This run uses the IHP SG13G2 PDK with a modified .lib file. The gates' delay, capacitance and power values were changed, so the results differ from those of the original IHP SG13G2. The other PDK files (.lef, .gds, wire RC) are unchanged.

### config.mk
export PLATFORM = ihp-sg13g2
export DESIGN_NAME = mem_port_arbiter
export DESIGN_NICKNAME = d
export VERILOG_FILES = /design/src/rtl/mem_port_arbiter.sv
export SDC_FILE = /design/constraint.sdc
export NUM_CORES = 1
export LEC_CHECK = 0
export BUFFER_PORTS_ARGS = -buffer_cell sg13g2_buf_2
export CAP_MARGIN = 20
export CORE_ASPECT_RATIO = 2
export CORE_MARGIN = 25
export CORE_UTILIZATION = 50
export DETAILED_ROUTE_END_ITERATION = 7
export LIB_FILES = /design/modified/sg13g2_stdcell_typ_1p20V_25C.lib
export PLACE_DENSITY_LB_ADDON = 0.3
export SLEW_MARGIN = 10
export SYNTH_ARGS = -nofsm -noshare
export SYNTH_HDL_FRONTEND = slang
export SYNTH_SLANG_ARGS = --single-unit
### constraint.sdc
create_clock -name clk -period 2.1 [get_ports clk]
set_clock_uncertainty 0.15 [all_clocks]
set_input_delay 0.42 -clock clk [delete_from_list [all_inputs] [get_ports clk]]
set_output_delay 0.42 -clock clk [all_outputs]
set_load 0.02 [all_outputs]
### src/rtl/mem_port_arbiter.sv
// mem_port_arbiter: serialises three requesters onto the shared 32-bit memory port.
// Build option MEM_ARB_CPU_PRIO_EN gives port 0 fixed priority over a 1/2 round-robin.
module mem_port_arbiter #(
    parameter int NPORT   = 3,
    parameter int TIMEOUT = 255
) (
    input  logic                  clk,
    input  logic                  rst,
    input  logic [NPORT-1:0]      req,
    input  logic [NPORT-1:0]      req_we,
    input  logic [15*NPORT-1:0]   req_addr,
    input  logic [32*NPORT-1:0]   req_wdata,
    output logic [NPORT-1:0]      busy,
    output logic [NPORT-1:0]      ack,
    output logic                  err,
    output logic [31:0]           rdata,
    output logic [14:0]           mem_addr,
    output logic [31:0]           mem_wdata,
    output logic                  mem_w,
    output logic                  mem_start,
    input  logic [31:0]           mem_rdata,
    input  logic                  mem_readrdy,
    input  logic                  mem_saverdy,
    output logic [1:0]            grant_id
);
    typedef enum logic [1:0] {IDLE, ISSUE, WAIT, DONE} state_t;
    state_t state, state_nx;
    logic [NPORT-1:0] pending, lat_we;
    logic [14:0] lat_addr [NPORT];
    logic [31:0] lat_wdata [NPORT];
    logic [1:0] last, win, nx1, nx2;
    logic cur_we, err_q, rdy, tmo;
    logic [7:0] cnt;
    assign nx1 = (last == 2'd2) ? 2'd0 : last + 2'd1;
    assign nx2 = (nx1 == 2'd2) ? 2'd0 : nx1 + 2'd1;
`ifdef MEM_ARB_CPU_PRIO_EN
    assign win = pending[0] ? 2'd0 :
                 (last == 2'd1) ? (pending[2] ? 2'd2 : 2'd1) : (pending[1] ? 2'd1 : 2'd2);
`else
    assign win = pending[nx1] ? nx1 : pending[nx2] ? nx2 : last;
`endif
    // only the ready of the transaction's own direction can complete it
    assign rdy = cur_we ? mem_saverdy : mem_readrdy;
    assign tmo = cnt == 8'(TIMEOUT - 1);
    always_ff @(posedge clk or negedge rst) begin
        if (!rst) state <= IDLE;
        else state <= state_nx;
    end
    always_comb begin
        state_nx = (state == IDLE)  ? (|pending ? ISSUE : IDLE) :
                   (state == ISSUE) ? WAIT :
                   (state == WAIT)  ? ((rdy || tmo) ? DONE : WAIT) : IDLE;
    end
    always_comb begin
        mem_w     = state == ISSUE && cur_we;
        mem_start = state == ISSUE && !cur_we;
        ack       = (state == DONE) ? NPORT'(1) << grant_id : '0;
        err       = state == DONE && err_q;
        busy      = pending | ((state != IDLE) ? NPORT'(1) << grant_id : '0);
    end
    always_ff @(posedge clk or negedge rst) begin
        if (!rst) begin
            pending   <= '0;
            lat_we    <= '0;
            last      <= 2'd2;
            grant_id  <= 2'd3;
            cur_we    <= 1'b0;
            err_q     <= 1'b0;
            rdata     <= '0;
            mem_addr  <= '0;
            mem_wdata <= '0;
            cnt       <= '0;
            for (int i = 0; i < NPORT; i++) begin
                lat_addr[i]  <= '0;
                lat_wdata[i] <= '0;
            end
        end else begin
            for (int i = 0; i < NPORT; i++)
                if (req[i] && !busy[i]) begin
                    pending[i]   <= 1'b1;
                    lat_we[i]    <= req_we[i];
                    lat_addr[i]  <= req_addr[15*i +: 15];
                    lat_wdata[i] <= req_wdata[32*i +: 32];
                end
            // the winner is busy, so the capture loop above never touches its bit
            if (state == IDLE && |pending) begin
                pending[win] <= 1'b0;
                grant_id     <= win;
                cur_we       <= lat_we[win];
                mem_addr     <= lat_addr[win];
                mem_wdata    <= lat_wdata[win];
`ifdef MEM_ARB_CPU_PRIO_EN
                if (win != 2'd0) last <= win;
`else
                last <= win;
`endif
            end
            if (state == ISSUE) cnt <= '0;
            if (state == WAIT) begin
                cnt <= cnt + 8'd1;
                if (rdy) begin
                    err_q <= 1'b0;
                    if (!cur_we) rdata <= mem_rdata;
                end else if (tmo) begin
                    err_q <= 1'b1;
                    rdata <= '0;
                end
            end
            if (state == DONE) begin
                grant_id  <= 2'd3;
                mem_addr  <= '0;
                mem_wdata <= '0;
            end
        end
    end
endmodule

### ihp-sg13g2_excerpts/config.mk
# From ihp-sg13g2/config.mk (excerpt)
# A value set with ?= is a default, which the design's own settings replace.
export DONT_USE_CELLS += \
sg13g2_lgcp_1 \
sg13g2_sighold \
sg13g2_slgcp_1 \
sg13g2_dfrbp_2
export CORE_MARGIN ?= 17.5
export PLACE_DENSITY ?= 0.65
export MIN_ROUTING_LAYER    ?= Metal2
export MAX_ROUTING_LAYER    ?= Metal5
### ihp-sg13g2_excerpts/tech.lef
# From ihp-sg13g2/lef/sg13g2_tech.lef (excerpt)
LAYER Metal2
  TYPE ROUTING ;
  DIRECTION VERTICAL ;
  PITCH 0.48 ;
  WIDTH 0.20 ;
END Metal2
LAYER Metal3
  TYPE ROUTING ;
  DIRECTION HORIZONTAL ;
  PITCH 0.42 ;
  WIDTH 0.20 ;
END Metal3
LAYER Metal4
  TYPE ROUTING ;
  DIRECTION VERTICAL ;
  PITCH 0.48 ;
  WIDTH 0.20 ;
END Metal4
LAYER Metal5
  TYPE ROUTING ;
  DIRECTION HORIZONTAL ;
  PITCH 0.42 ;
  WIDTH 0.20 ;
END Metal5
# From ihp-sg13g2/lef/sg13g2_stdcell.lef (excerpt)
SITE CoreSite
  CLASS CORE ;
  SIZE 0.48 BY 3.78 ;
END CoreSite
### ihp-sg13g2_excerpts/setRC.tcl
# From ihp-sg13g2/setRC.tcl (excerpt)
# Resistance in kohm and capacitance in pF, per um of wire. Final timing uses extracted values instead.
set_layer_rc -layer Metal2 -resistance 2.53519E-03 -capacitance 1.69121E-04
set_layer_rc -layer Metal3 -resistance 1.54329E-03 -capacitance 1.82832E-04
set_layer_rc -layer Metal4 -resistance 6.31424E-04 -capacitance 1.66454E-04
set_layer_rc -layer Metal5 -resistance 6.84051E-04 -capacitance 8.57431E-05
set_wire_rc -signal -resistance 2.07259E-03 -capacitance 1.73072E-04
set_wire_rc -clock -resistance 2.48603E-03 -capacitance 1.44812E-04
### ihp-sg13g2_excerpts/modified/cells.lib
/* Modified .lib (not the original IHP SG13G2 values) */
/* An excerpt, not the whole library; the values are the modified ones that the flow read. Cells:
   for some kinds of gate, the type with the most instances after synthesis (run 1). Some cells of
   the worst setup path after synthesis (run 1) are included. Some of that path's arcs have their
   delay table, with only the index points near the path's slews and loads. Of an arc's conditions,
   only those that set its delay on the path are kept. The other tables are samples, cut to their
   first index points. Everything else is left out. */
/* /design/modified/sg13g2_stdcell_typ_1p20V_25C.lib (modified) */
library (sg13g2_stdcell_typ_1p20V_25C) {
  delay_model : table_lookup;
  capacitive_load_unit (1,pf);
  leakage_power_unit : "1pW";
  time_unit : "1ns";
  voltage_unit : "1V";
  nom_voltage : 1.2;
  power_lut_template (POWER_7x7ds1) {
    variable_1 : input_transition_time;
    variable_2 : total_output_net_capacitance;
  }
  lu_table_template (TIMING_DELAY_7x7ds1) {
    variable_1 : input_net_transition;
    variable_2 : total_output_net_capacitance;
  }
  power_lut_template (passive_POWER_7x1ds1) {
    variable_1 : input_transition_time;
  }
  cell (sg13g2_a22oi_1) {
    area : 10.8486;
    cell_leakage_power : 95.8169;
    pin (Y) {
      direction : "output";
      function : "!((A1*A2)+(B1*B2))";
      max_capacitance : 0.3;
      timing () {
        related_pin : "A1";
        timing_sense : negative_unate;
        timing_type : combinational;
        cell_rise (TIMING_DELAY_7x7ds1) {
          index_1 ("0.0186, 0.0966, 0.174");
          index_2 ("0.001, 0.0234");
          values ( \
            "0.0448825, 0.154006", \
            "0.0680832, 0.18165", \
            "0.0818799, 0.204661" \
          );
        }
      }
    }
    pin (A1) {
      direction : "input";
      capacitance : 0.00347604;
      rise_capacitance : 0.00345024;
      fall_capacitance : 0.00350185;
    }
    pin (A2) {
      direction : "input";
      capacitance : 0.00346717;
      rise_capacitance : 0.00352471;
      fall_capacitance : 0.00340965;
    }
    pin (B1) {
      direction : "input";
      capacitance : 0.00340241;
      rise_capacitance : 0.00355606;
      fall_capacitance : 0.00324878;
    }
    pin (B2) {
      direction : "input";
      capacitance : 0.00337724;
      rise_capacitance : 0.00344824;
      fall_capacitance : 0.00330624;
    }
  }
  cell (sg13g2_and2_1) {
    area : 9.072;
    cell_leakage_power : 187.15;
    pin (X) {
      direction : "output";
      function : "(A*B)";
      max_capacitance : 0.3;
      timing () {
        related_pin : "A";
        timing_sense : positive_unate;
        timing_type : combinational;
        cell_rise (TIMING_DELAY_7x7ds1) {
          index_1 ("0.0186, 0.0966");
          index_2 ("0.001, 0.0234");
          values ( \
            "0.0656345, 0.133731", \
            "0.0975023, 0.166563" \
          );
        }
      }
    }
    pin (A) {
      direction : "input";
      capacitance : 0.00236458;
      rise_capacitance : 0.00236626;
      fall_capacitance : 0.00236289;
    }
    pin (B) {
      direction : "input";
      capacitance : 0.00235859;
      rise_capacitance : 0.00240823;
      fall_capacitance : 0.00230895;
    }
  }
  cell (sg13g2_buf_1) {
    area : 7.2576;
    cell_leakage_power : 99.2853;
    pin (X) {
      direction : "output";
      function : "A";
      max_capacitance : 0.3;
    }
    pin (A) {
      direction : "input";
      capacitance : 0.00208232;
      rise_capacitance : 0.00210931;
      fall_capacitance : 0.00205533;
    }
  }
  cell (sg13g2_buf_8) {
    area : 23.5872;
    pin (X) {
      direction : "output";
      function : "A";
      max_capacitance : 2.4;
      timing () {
        related_pin : "A";
        timing_sense : positive_unate;
        timing_type : combinational;
        cell_rise (TIMING_DELAY_7x7ds1) {
          index_1 ("0.0186, 0.0966");
          index_2 ("0.001, 0.1872");
          values ( \
            "0.0480485, 0.110691", \
            "0.0805635, 0.144218" \
          );
        }
      }
    }
    pin (A) {
      direction : "input";
      capacitance : 0.00788052;
      rise_capacitance : 0.00801214;
      fall_capacitance : 0.0077489;
    }
  }
  cell (sg13g2_dfrbpq_1) {
    area : 48.9888;
    cell_leakage_power : 684.091;
    pin (Q) {
      direction : "output";
      function : "IQ";
      max_capacitance : 0.3;
      timing () {
        related_pin : "CLK";
        timing_sense : non_unate;
        timing_type : rising_edge;
        cell_fall (TIMING_DELAY_7x7ds1) {
          index_1 ("0.0186, 0.0966, 0.174");
          index_2 ("0.001, 0.0234");
          values ( \
            "0.100285, 0.135927", \
            "0.124731, 0.160454", \
            "0.141165, 0.17687" \
          );
        }
      }
    }
    pin (CLK) {
      direction : "input";
      capacitance : 0.00216035;
      rise_capacitance : 0.00231609;
      fall_capacitance : 0.00197865;
      internal_power () {
        rise_power (passive_POWER_7x1ds1) {
          index_1 ("0.0186, 0.0966, 0.174");
          values ( \
            "0.00673855, 0.0065029, 0.00651901" \
          );
        }
      }
    }
    pin (D) {
      direction : "input";
      capacitance : 0.0011073;
      rise_capacitance : 0.00109943;
      fall_capacitance : 0.00111518;
    }
    pin (RESET_B) {
      direction : "input";
      capacitance : 0.00396759;
      rise_capacitance : 0.00397534;
      fall_capacitance : 0.00396114;
    }
    ff (IQ,IQN) {
      clear : "RESET_B'";
      clocked_on : "CLK";
      next_state : "D";
    }
  }
  cell (sg13g2_inv_1) {
    area : 5.4432;
    cell_leakage_power : 86.3144;
    pin (Y) {
      direction : "output";
      function : "!(A)";
      max_capacitance : 0.3;
      timing () {
        related_pin : "A";
        timing_sense : negative_unate;
        timing_type : combinational;
        cell_rise (TIMING_DELAY_7x7ds1) {
          index_1 ("0.0186, 0.0966, 0.174");
          index_2 ("0.001, 0.0234, 0.039");
          values ( \
            "0.0183026, 0.0755582, 0.114042", \
            "0.0354517, 0.113367, 0.153384", \
            "0.0440188, 0.143317, 0.188001" \
          );
        }
      }
    }
    pin (A) {
      direction : "input";
      capacitance : 0.0026954;
      rise_capacitance : 0.00274405;
      fall_capacitance : 0.00264677;
    }
  }
  cell (sg13g2_mux2_1) {
    area : 18.144;
    cell_leakage_power : 285.753;
    pin (X) {
      direction : "output";
      function : "(!S*A0)+(S*A1)";
      max_capacitance : 0.3;
      timing () {
        related_pin : "S";
        timing_sense : negative_unate;
        timing_type : combinational;
        when : "(A0 * !A1)";
        cell_fall (TIMING_DELAY_7x7ds1) {
          index_1 ("0.0186, 0.0966");
          index_2 ("0.001, 0.0234");
          values ( \
            "0.12336, 0.182169", \
            "0.153073, 0.211817" \
          );
        }
      }
      internal_power () {
        related_pin : "S";
        rise_power (POWER_7x7ds1) {
          index_1 ("0.0186, 0.0966");
          index_2 ("0.001, 0.0234, 0.039");
          values ( \
            "0.00789679, 0.00822791, 0.00825184", \
            "0.00781732, 0.00813166, 0.00818246" \
          );
        }
      }
    }
    pin (A0) {
      direction : "input";
      capacitance : 0.00316983;
      rise_capacitance : 0.00321823;
      fall_capacitance : 0.00312141;
    }
    pin (A1) {
      direction : "input";
      capacitance : 0.00328846;
      rise_capacitance : 0.00333667;
      fall_capacitance : 0.00324024;
    }
    pin (S) {
      direction : "input";
      capacitance : 0.00575735;
      rise_capacitance : 0.00581011;
      fall_capacitance : 0.00570459;
    }
  }
  cell (sg13g2_nand2_1) {
    area : 7.2576;
    cell_leakage_power : 82.8705;
    pin (Y) {
      direction : "output";
      function : "!(A*B)";
      max_capacitance : 0.3;
      timing () {
        related_pin : "B";
        timing_sense : negative_unate;
        timing_type : combinational;
        cell_fall (TIMING_DELAY_7x7ds1) {
          index_1 ("0.0186, 0.0966");
          index_2 ("0.001, 0.0234");
          values ( \
            "0.0336585, 0.123048", \
            "0.0573066, 0.158458" \
          );
        }
      }
      internal_power () {
        related_pin : "B";
        rise_power (POWER_7x7ds1) {
          index_1 ("0.0186, 0.0966");
          index_2 ("0.001, 0.0234");
          values ( \
            "0.00149616, 0.00160932", \
            "0.00137915, 0.00150491" \
          );
        }
      }
    }
    pin (A) {
      direction : "input";
      capacitance : 0.00245304;
      rise_capacitance : 0.00248849;
      fall_capacitance : 0.00241759;
    }
    pin (B) {
      direction : "input";
      capacitance : 0.0025314;
      rise_capacitance : 0.00263163;
      fall_capacitance : 0.00243117;
    }
  }
  cell (sg13g2_nor2_1) {
    area : 7.2576;
    cell_leakage_power : 66.3388;
    pin (Y) {
      direction : "output";
      function : "!(A+B)";
      max_capacitance : 0.3;
      timing () {
        related_pin : "A";
        timing_sense : negative_unate;
        timing_type : combinational;
        cell_rise (TIMING_DELAY_7x7ds1) {
          index_1 ("0.0186, 0.0966, 0.174");
          index_2 ("0.001, 0.0234");
          values ( \
            "0.0406895, 0.167729", \
            "0.0636423, 0.197919", \
            "0.076114, 0.22426" \
          );
        }
      }
    }
    pin (A) {
      direction : "input";
      capacitance : 0.00349678;
      rise_capacitance : 0.00346401;
      fall_capacitance : 0.00352956;
    }
    pin (B) {
      direction : "input";
      capacitance : 0.00335692;
      rise_capacitance : 0.00344169;
      fall_capacitance : 0.00327214;
    }
  }
  cell (sg13g2_o21ai_1) {
    area : 9.072;
    cell_leakage_power : 145.636;
    pin (Y) {
      direction : "output";
      function : "!((A1+A2)*B1)";
      max_capacitance : 0.3;
      timing () {
        related_pin : "A2";
        timing_sense : negative_unate;
        timing_type : combinational;
        cell_rise (TIMING_DELAY_7x7ds1) {
          index_1 ("0.0186, 0.0966, 0.174");
          index_2 ("0.001, 0.0234, 0.039");
          values ( \
            "0.0596535, 0.220691, 0.330211", \
            "0.0896553, 0.257032, 0.36691", \
            "0.110713, 0.292531, 0.402856" \
          );
        }
      }
    }
    pin (A1) {
      direction : "input";
      capacitance : 0.00306811;
      rise_capacitance : 0.0031524;
      fall_capacitance : 0.00298382;
    }
    pin (A2) {
      direction : "input";
      capacitance : 0.00303995;
      rise_capacitance : 0.00321006;
      fall_capacitance : 0.00286983;
    }
    pin (B1) {
      direction : "input";
      capacitance : 0.00292076;
      rise_capacitance : 0.00300265;
      fall_capacitance : 0.00283887;
    }
  }
  cell (sg13g2_or2_1) {
    area : 9.072;
    cell_leakage_power : 114.895;
    pin (X) {
      direction : "output";
      function : "(A+B)";
      max_capacitance : 0.3;
      timing () {
        related_pin : "B";
        timing_sense : positive_unate;
        timing_type : combinational;
        cell_rise (TIMING_DELAY_7x7ds1) {
          index_1 ("0.0966, 0.174, 0.3294");
          index_2 ("0.001, 0.0234");
          values ( \
            "0.08291, 0.14658", \
            "0.103481, 0.16796", \
            "0.131925, 0.199735" \
          );
        }
      }
    }
    pin (A) {
      direction : "input";
      capacitance : 0.00214781;
      rise_capacitance : 0.00213959;
      fall_capacitance : 0.00215603;
    }
    pin (B) {
      direction : "input";
      capacitance : 0.00199849;
      rise_capacitance : 0.0020436;
      fall_capacitance : 0.00195338;
    }
  }
  cell (sg13g2_xor2_1) {
    area : 14.5152;
    cell_leakage_power : 173.728;
    pin (X) {
      direction : "output";
      function : "(A^B)";
      max_capacitance : 0.3;
      timing () {
        related_pin : "A";
        timing_sense : non_unate;
        timing_type : combinational;
        cell_rise (TIMING_DELAY_7x7ds1) {
          index_1 ("0.0186, 0.0966, 0.174");
          index_2 ("0.001, 0.0234");
          values ( \
            "0.0516791, 0.167787", \
            "0.0768588, 0.196915", \
            "0.092268, 0.221434" \
          );
        }
      }
    }
    pin (A) {
      direction : "input";
      capacitance : 0.0053431;
      rise_capacitance : 0.00540669;
      fall_capacitance : 0.0052795;
    }
    pin (B) {
      direction : "input";
      capacitance : 0.00477612;
      rise_capacitance : 0.0048516;
      fall_capacitance : 0.00470064;
    }
  }
}
Results with the modified .lib:
* Use of the excerpt's cells after synthesis (run 1)
** Cells by type
- dfrbpq_1 :: count 242, area 11855.3 µm²
- mux2_1 :: count 167, area 3030.0 µm²
- nand2_1 :: count 110, area 798.3 µm²
- a22oi_1 :: count 51, area 553.3 µm²
- and2_1 :: count 34, area 308.4 µm²
- buf_1 :: count 16, area 116.1 µm²
- inv_1 :: count 13, area 70.8 µm²
- o21ai_1 :: count 12, area 108.9 µm²
- nor2_1 :: count 12, area 87.1 µm²
- buf_8 :: count 11, area 259.5 µm²
- or2_1 :: count 2, area 18.1 µm²
- xor2_1 :: count 1, area 14.5 µm²
- types not in the excerpt (18) :: count 133, area 1518.7 µm²
- total :: count 804, area 18739.0 µm²

* Slew, load and delay along the worst setup path after synthesis (run 1)
OpenSTA, ideal clock, no wires.
** Start of the path
- Path kind :: register to register
- Clock arrival at the launching flip-flop :: 0.0000 ns
** Arc by arc
- dfrbpq_1 :: arc CLK->Q, edges rise->fall, input transition 0.0000 ns, fanout 5, load capacitance 0.0144 pF, cell delay 0.1158 ns, arrival at the output 0.1158 ns
- inv_1 :: arc A->Y, edges fall->rise, input transition 0.0345 ns, fanout 2, load capacitance 0.0226 pF, cell delay 0.0811 ns, arrival at the output 0.1970 ns
- nand2_1 :: arc B->Y, edges rise->fall, input transition 0.0888 ns, fanout 1, load capacitance 0.0029 pF, cell delay 0.0633 ns, arrival at the output 0.2603 ns
- o21ai_1 :: arc A2->Y, edges fall->rise, input transition 0.0353 ns, fanout 2, load capacitance 0.0220 pF, cell delay 0.2186 ns, arrival at the output 0.4789 ns
- or2_1 :: arc B->X, edges rise->rise, input transition 0.2539 ns, fanout 1, load capacitance 0.0024 pF, cell delay 0.1224 ns, arrival at the output 0.6013 ns
- buf_2 :: arc A->X, edges rise->rise, input transition 0.0290 ns, fanout 4, load capacitance 0.0154 pF, cell delay 0.0715 ns, arrival at the output 0.6728 ns
- buf_8 :: arc A->X, edges rise->rise, input transition 0.0372 ns, fanout 10, load capacitance 0.0558 pF, cell delay 0.0743 ns, arrival at the output 0.7471 ns
- buf_4 :: arc A->X, edges rise->rise, input transition 0.0358 ns, fanout 10, load capacitance 0.0558 pF, cell delay 0.1074 ns, arrival at the output 0.8545 ns
- mux2_1 :: arc S->X, edges rise->fall, input transition 0.0614 ns, fanout 1, load capacitance 0.0011 pF, cell delay 0.1400 ns, arrival at the output 0.9945 ns
** End of the path
- Data arrival time :: 0.9945 ns
- Data required time :: 1.8719 ns
- Path slack :: 0.8774 ns

Results with the modified .lib:
==> results of run 1 <==
[power breakdown]
part / internal [mW] / total [mW] / switching [mW]
clock network: 2.59 / 3.74 / 1.15
logic: 2.14 / 4.55 / 2.41
registers: 5.70 / 6.51 / 0.806
total: 10.4 / 14.8 / 4.36
[cell type report]
type / instances / area, um^2
fill: 1831 / 14100
sequential: 242 / 11900
clock buffer: 42 / 1710
multi-input combinational: 494 / 6080
inverter: 13 / 70.8
timing repair buffer: 383 / 3320
[sequential cells by signal (all words and copies together), names as in the netlist, 3 cells and up]
name       cells
lat_wdata     96
lat_addr      45
mem_wdata     32
rdata         32
mem_addr      15
cnt            8
lat_we         3
pending        3
[how the worst max path moves through the flow]
stage | slack, ps | endpoint | startpoint | cells past startpoint
after global placement | 630 | rdata[1] | mem_readrdy | 8
after floorplan | 880 | lat_addr[12] | grant_id[1] | 8
final | 440 | mem_start | state[0] | 5
after global routing | 320 | mem_start | state[0] | 5
after detailed placement | 590 | rdata[22] | mem_readrdy | 8
after CTS | 430 | mem_start | state[0] | 5
[cells by family after synthesis]
| group | after synthesis | synth area share [%] |
|---|---|---|
| xor gates and xnor gates | 1 | 0.0775 |
| DFF | 242 | 63.3 |
| buffers and inverters | 68 | 4.31 |
| AOI/OAI and AO/OA | 109 | 6.50 |
| muxes | 167 | 16.2 |
| and+or+nand+nor | 217 | 9.68 |
[per-layer routing]
metal / global-route usage [%] / vias up
Metal1: - / 3746
Metal2: 22.3 / 3269
Metal3: 14.6 / 43
Metal4: 0.0369 / 0
Metal5: 0 / -
[metrics by stage]
stage	total power, mW	hold WS, ps	std cells	worst slack [ps]
detailed placement	11.1	45.2	1132	594
global placement	11.0	40.1	1132	627
global route	15.6	58.6	1174	318
CTS	14.9	50.0	1174	431
finish	14.8	46.9	1174	440
floorplan	9.51	27.5	804	877
[cells in the mapped netlist (all sizes together) (8+ instances only)]
cell type  count
and2          34
dfrbpq       242
o21ai         12
a21o          38
inv           13
mux2         167
a21oi          8
nor2          14
nand2        111
nand3         32
buf           55
a22oi         51
[worst max-delay path, stage by stage, from the launching register on]
cell and delay (ps):
dfrbpq_1 130, buf_1 140, buf_1 180, nand2_1 210, nor2_1 90, buf_2 110
==> results.cfg, run 1 <==
[run_status]
status = finished clean

[die]
die_h_um = 324
coreArea_um2 = 37100
die_area_um2 = 60500
ios = 273
tap-cell-count = 0
rows = 72
fp.dieW_um = 187
start_util_pct = 50.5

[power]
peakVddDrop_v = 0.00622
p_leak_nw = 910
p_per_area_nw_per_um2 = 642

[clock_network]
cts_root_buffer = buf_8
clk_path_buf_depth = 3
numCtsBuffers = 40
cts_tree = done
insertion_delay_ps = 230
postCtsHoldBufs = 0
clk_pin_slew_worst_paths_ps = 20
cts_setup_buffers = 0
cts_resized = 0
htreeDepth = 3
clkSinkCount = 242

[logic_synthesis]
synth_area_leaders = dfrbpq_1 (63%), mux2_1 (16%), nand2_1 (4.3%)
synth_area_um2 = 18700
netlist_instances = 804
yosysUniqueCellTypes = 30
synth_area_leader_cell = dfrbpq_1
syn_avg_cell_area_um2 = 23.3
synth.top_cell.area_share_pct = 63.3
ys_seq_area_share_pct = 63.3
ys_ff_latch = 242
synthFlopType = dfrbpq_1
syn-num-nets = 987
yosys_warnings = 1

[min_path]
min_to = err_q
holdPathStages = 2
hp-start = err_q
min_path_type = flip-flop to flip-flop

[layout]
num_antenna_cells = 0
final_cell_mix = buf_2 (287), dfrbpq_1 (242), mux2_1 (167)
final_nets = 1357
post-route-util_pct = 62.1
layout_commonest_cell = buf_2
design_area_um2 = 23000
drive_gt1_share_pct = 28.8
areaGrowthSynthToFinish_pct = 22.9

[sta]
fmax_mhz = 602
period_needed_ps = 1660
rsz0062_at_grt = no
finalSetupViolations = 0
report.final.slew_viol_count = 0
finalSetupTns_ps = 0
worst_slew_pin_slew_ps = 379
maxSlewHeadroom_pct = 84.9
fin_crit_sh_pct = 79.1
hold_violations = 0
fanout_violations = 0

[global_route]
grt_pass1_vias = 7710
antenna_found_initial = 0
grt_usage_pct = 9.05
grt_pass1_wl_um = 60100
grt.overflow.total = 0
grt_max_degree = 9

[detailed_routing]
dr.pass1.iters = 4
drc_errors = 0
metal2_length_um = 21800
routed.top_layer = Metal4
wl_metal3_um = 19400
drtIter0Drc = 467
wire_per_inst_um = 35.3
via_per_inst = 6.01
vias = 7058
wl_um = 41500
ant_nets = 0
wl_metal4_um = 285

[setup_path]
reg2regPathDepth = 8
worstPathArrival_ps = 1090
cp.required_ps = 1530
r2r-end = mem_wdata[19]
critPathMaxFanout = 8
path_class = flip-flop to output pin
worstSetupStartpointType = flip-flop
reg2reg_from = state[0]
r2r_slack_ps = 650
critPathCaptureType = output pin

[placed_design]
dpl_cell_area_um2 = 21300
hpwl_um = 33800
numPortBuffers = 272
routabilityCongestion = 0.556

[run]
cap_violations = 0
No activity file was read; power rests on OpenSTA's default activity.
==> run 2, diff against run 1 <==
==> constraint.sdc (replaced) <==
create_clock -name clk -period 1.54 [get_ports clk]
set_clock_uncertainty 0.15 [all_clocks]
set_input_delay 0.308 -clock clk [delete_from_list [all_inputs] [get_ports clk]]
set_output_delay 0.308 -clock clk [all_outputs]
set_load 0.02 [all_outputs]
Results with the modified .lib:
==> results.cfg, run 2 (synthesized netlist as in run 1, its figures left out) <==
[detailed_routing]
wl_um = 41800
wire_per_inst_um = 35.3
metal2_length_um = 21700
drtIter0Drc = 443
vias = 7179
drc_errors = 0
wl_metal3_um = 19700
via_per_inst = 6.06
wl_metal4_um = 443
ant_nets = 0
dr.pass1.iters = 4

[die]
die_area_um2 = 60500
rows = 72
coreArea_um2 = 37100
die_h_um = 324
fp.dieW_um = 187
start_util_pct = 50.5
ios = 273
tap-cell-count = 0

[setup_path]
path_class = flip-flop to output pin
cp.required_ps = 1080
worstSetupStartpointType = flip-flop
worstPathArrival_ps = 920
critPathMaxFanout = 8
critPathCaptureType = output pin

[sta]
rsz0062_at_grt = no
finalSetupViolations = 0
report.final.slew_viol_count = 0
maxSlewHeadroom_pct = 88.3
worst_hold_slack_ps = 45.7
hold_violations = 0
fin_crit_sh_pct = 89.6
period_needed_ps = 1380
worst_slew_pin_slew_ps = 293
fanout_violations = 0
fmax_mhz = 724
finalSetupTns_ps = 0

[layout]
largest_registers = lat_wdata: 96 flops, lat_addr: 45 flops
largest_reg_flops = 96
drive_gt1_share_pct = 29.9
largest-register = lat_wdata
final_nets = 1367
num_antenna_cells = 0
final_cell_mix = buf_2 (292), dfrbpq_1 (242), mux2_1 (167)
areaGrowthSynthToFinish_pct = 24.0
design_area_um2 = 23200
layout_commonest_cell = buf_2

[clock_network]
clk_pin_slew_worst_paths_ps = 20
clk_path_buf_depth = 3
cts_tree = done
postCtsHoldBufs = 0
cts_root_buffer = buf_8
cts_setup_buffers = 0
numCtsBuffers = 40
insertion_delay_ps = 240
clkSinkCount = 242
htreeDepth = 3

[placed_design]
numPortBuffers = 272
dpl_cell_area_um2 = 21500
hpwl_um = 33800
routabilityCongestion = 0.567

[global_route]
grt_max_degree = 9
grt_pass1_vias = 7937
grt.overflow.total = 0
antenna_found_initial = 0
grt_usage_pct = 9.14
grt_pass1_wl_um = 60900

[min_path]
min_path_type = flip-flop to flip-flop

[run_status]
status = finished clean

[power]
p_per_area_nw_per_um2 = 877
finalPower_mw = 20.4
peakVddDrop_v = 0.00890
p_leak_nw = 911

[run]
cap_violations = 0
## run 2: cell count changes in the layout (fill, tap and decap cells not counted), sizes merged
cell / change
buf: +10
## run 2: worst paths after layout
| kind | startpoint | endpoint | slack, ps | cells past startpoint |
|---|---|---|---|---|
| worst min register to register | err_q | err_q | 50 | 2 |
| max in group asynchronous | rst | lat_wdata[25] | 650 | 4 |
| worst max-delay path | state[1] | mem_start | 160 | 5 |
| worst min-delay path | err_q | err_q | 50 | 2 |
| worst max register to register | state[0] | lat_wdata[51] | 200 | 6 |
| min in group asynchronous | rst | lat_addr[13] | 200 | 2 |
## run 2: critical path, stage by stage, from the launching register on
cell and delay [ps]:
dfrbpq_1 130, buf_1 120, inv_1 120, nand2_2 140
nor2_1 80, buf_2 100
## run 2: timing repair
action,4_1_cts,5_1_grt
endpoints found under the setup margin,0,1
gates resized for setup,0,1
endpoints found under the hold margin,0,0
## run 2: cell type report
| cell class | instances | area, um^2 |
|---|---|---|
| clock buffer | 42 | 1710 |
| fill | 1771 | 13900 |
| sequential | 242 | 11900 |
| timing repair buffer | 393 | 3510 |
| multi-input combinational | 494 | 6080 |
| inverter | 13 | 70.8 |
## run 2: report_power, final
group	switching, mW	internal, mW
clock	1.61	3.54
combinational	3.32	3.04
sequential	1.09	7.77
## run 2: per-layer routing
metal,vias to the layer above,part of all wire [%],track usage [%]
Metal2,3321,52,22.2
Metal1,3767,-,-
Metal3,87,47,15.0
Metal5,-,0.022,0
Metal4,4,1.1,0.0442
## run 2: through the flow
step / std cells / utilization [%] / setup WS, ps
6_report: 1184 / 62.6 / 160
5_1_grt: 1184 / 62.6 / 42.5
4_1_cts: 1184 / 62.6 / 49.4
3_5_place_dp: 1142 / 58.0 / 211
3_3_place_gp: 1142 / 58.0 / 187
2_1_floorplan: 804 / - / 317
==> run 3, diff against run 2 <==
--- a/config.mk
+++ b/config.mk
@@ -10,6 +10,7 @@
 export CORE_ASPECT_RATIO = 2
 export CORE_MARGIN = 25
 export CORE_UTILIZATION = 50
+export CTS_BUF_LIST = sg13g2_buf_4 sg13g2_buf_8
 export DETAILED_ROUTE_END_ITERATION = 7
 export LIB_FILES = /design/modified/sg13g2_stdcell_typ_1p20V_25C.lib
 export PLACE_DENSITY_LB_ADDON = 0.3
==> constraint.sdc (replaced) <==
create_clock -name clk -period 1.36 [get_ports clk]
set_clock_uncertainty 0.15 [all_clocks]
set_input_delay 0.272 -clock clk [delete_from_list [all_inputs] [get_ports clk]]
set_output_delay 0.272 -clock clk [all_outputs]
set_load 0.02 [all_outputs]
Results with the modified .lib:
==> results.cfg, run 3 (synthesized netlist as in run 1, its figures left out) <==
[layout]
largest_registers = lat_wdata: 96 flops, lat_addr: 45 flops
drive_gt1_share_pct = 31.0
largest_reg_flops = 96
final_cell_mix = buf_2 (306), dfrbpq_1 (242), mux2_1 (167)
largest-register = lat_wdata
num_antenna_cells = 0
final_nets = 1380
design_area_um2 = 22700
fillers = 1853
layout_commonest_cell = buf_2
post-route-util_pct = 61.1
areaGrowthSynthToFinish_pct = 21.0

[detailed_routing]
wire_per_inst_um = 34.8
via_per_inst = 6.00
dr.pass1.iters = 5
vias = 7179
wl_um = 41700
drc_errors = 0
ant_nets = 0
drtIter0Drc = 389

[sta]
worst_hold_slack_ps = 48.6
period_needed_ps = 1260
rsz0062_at_grt = no
fin_crit_sh_pct = 92.7
fanout_violations = 0
report.final.slew_viol_count = 0
worst_slew_pin_slew_ps = 238
finalSetupTns_ps = 0
layout_setup_ws_ps = 99.8
maxSlewHeadroom_pct = 90.5
finalSetupViolations = 0
hold_violations = 0
fmax_mhz = 794

[clock_network]
clk_pin_slew_worst_paths_ps = 20
clk_path_buf_depth = 3
cts_tree = done
cts_root_buffer = buf_8
insertion_delay_ps = 220
clkSinkCount = 242
htreeDepth = 3
numCtsBuffers = 40

[die]
fp.dieW_um = 187
tap-cell-count = 0
die_area_um2 = 60500
coreArea_um2 = 37100
die_h_um = 324
start_util_pct = 50.5
ios = 273
rows = 72

[global_route]
antenna_found_initial = 0
grt_pass1_vias = 7896
grt.overflow.total = 0
grt_pass1_wl_um = 60500
grt_usage_pct = 9.12
grt_max_degree = 9

[setup_path]
critPathMaxFanout = 7
cp.required_ps = 940
worstSetupStartpointType = flip-flop
worstPathArrival_ps = 840
path_class = flip-flop to output pin
critPathCaptureType = output pin

[min_path]
min_path_type = primary input to flip-flop

[power]
p_per_area_nw_per_um2 = 931
p_leak_nw = 916
peakVddDrop_v = 0.0170

[run]
cap_violations = 0

[placed_design]
routabilityCongestion = 0.553
place_ws_ps = 64.8
hpwl_um = 33700
dpl_cell_area_um2 = 21700
numPortBuffers = 272

[run_status]
status = finished clean
==> run 3: cell types whose count changed in the layout (fill, tap and decap cells not counted), sizes merged <==
| cell | change |
|---|---|
| buf | +12 |
| inv | +1 |
==> run 3: worst max-delay path, cell delays in order, from the launching register on <==
cell and delay [ps]:
dfrbpq_1 160, o21ai_1 90, o21ai_1 140, buf_1 120, buf_2 100
==> run 3: where the power goes <==
part / total (mW) / internal, mW / switching [mW]
combinational: 7.31 / 3.55 / 3.76
clock: 3.74 / 2.23 / 1.52
sequential: 10.1 / 8.79 / 1.26
==> run 3: final timing paths <==
check                               from       endpoint  slack (ps)  cells past startpoint
max                             state[1]        busy[1]         100                      4
min                        req_wdata[12]  lat_wdata[76]          50                      2
max reg2reg                       cnt[3]       rdata[1]         110                      7
min reg2reg                        err_q          err_q          50                      2
max in group asynchronous            rst    mem_addr[2]         550                      3
min in group asynchronous            rst   lat_addr[43]         200                      2
==> run 3: layer usage <==
| metal | vias to the layer above | global-route usage (%) | routed length, um |
|---|---|---|---|
| Metal5 | - | 0 | 0 |
| Metal4 | 0 | 0 | 475 |
| Metal3 | 80 | 14.9 | 19600 |
| Metal2 | 3303 | 22.3 | 21600 |
| Metal1 | 3796 | - | - |
==> run 3: layout make-up <==
class,instances,area (um^2),area share [%]
clock buffer,41,967,4.26
clock inverter,1,10.9,0.0480
inverter,13,70.8,0.312
multi-input combinational,494,6080,26.8
sequential,242,11900,52.3
timing repair buffer,406,3700,16.3
==> run 3: metrics by stage <==
stage               power, mW  std cells
floorplan                14.7        804
global placement         17.3       1154
detailed placement       17.5       1154
CTS                      21.3       1196
global route             22.4       1197
finish                   21.1       1197
==> run 3: timing repair <==
action / CTS / global route
setup endpoints to repair: 0 / 7
resized for setup: 0 / 0
hold buffers: 0 / 0
setup buffers: 0 / 1
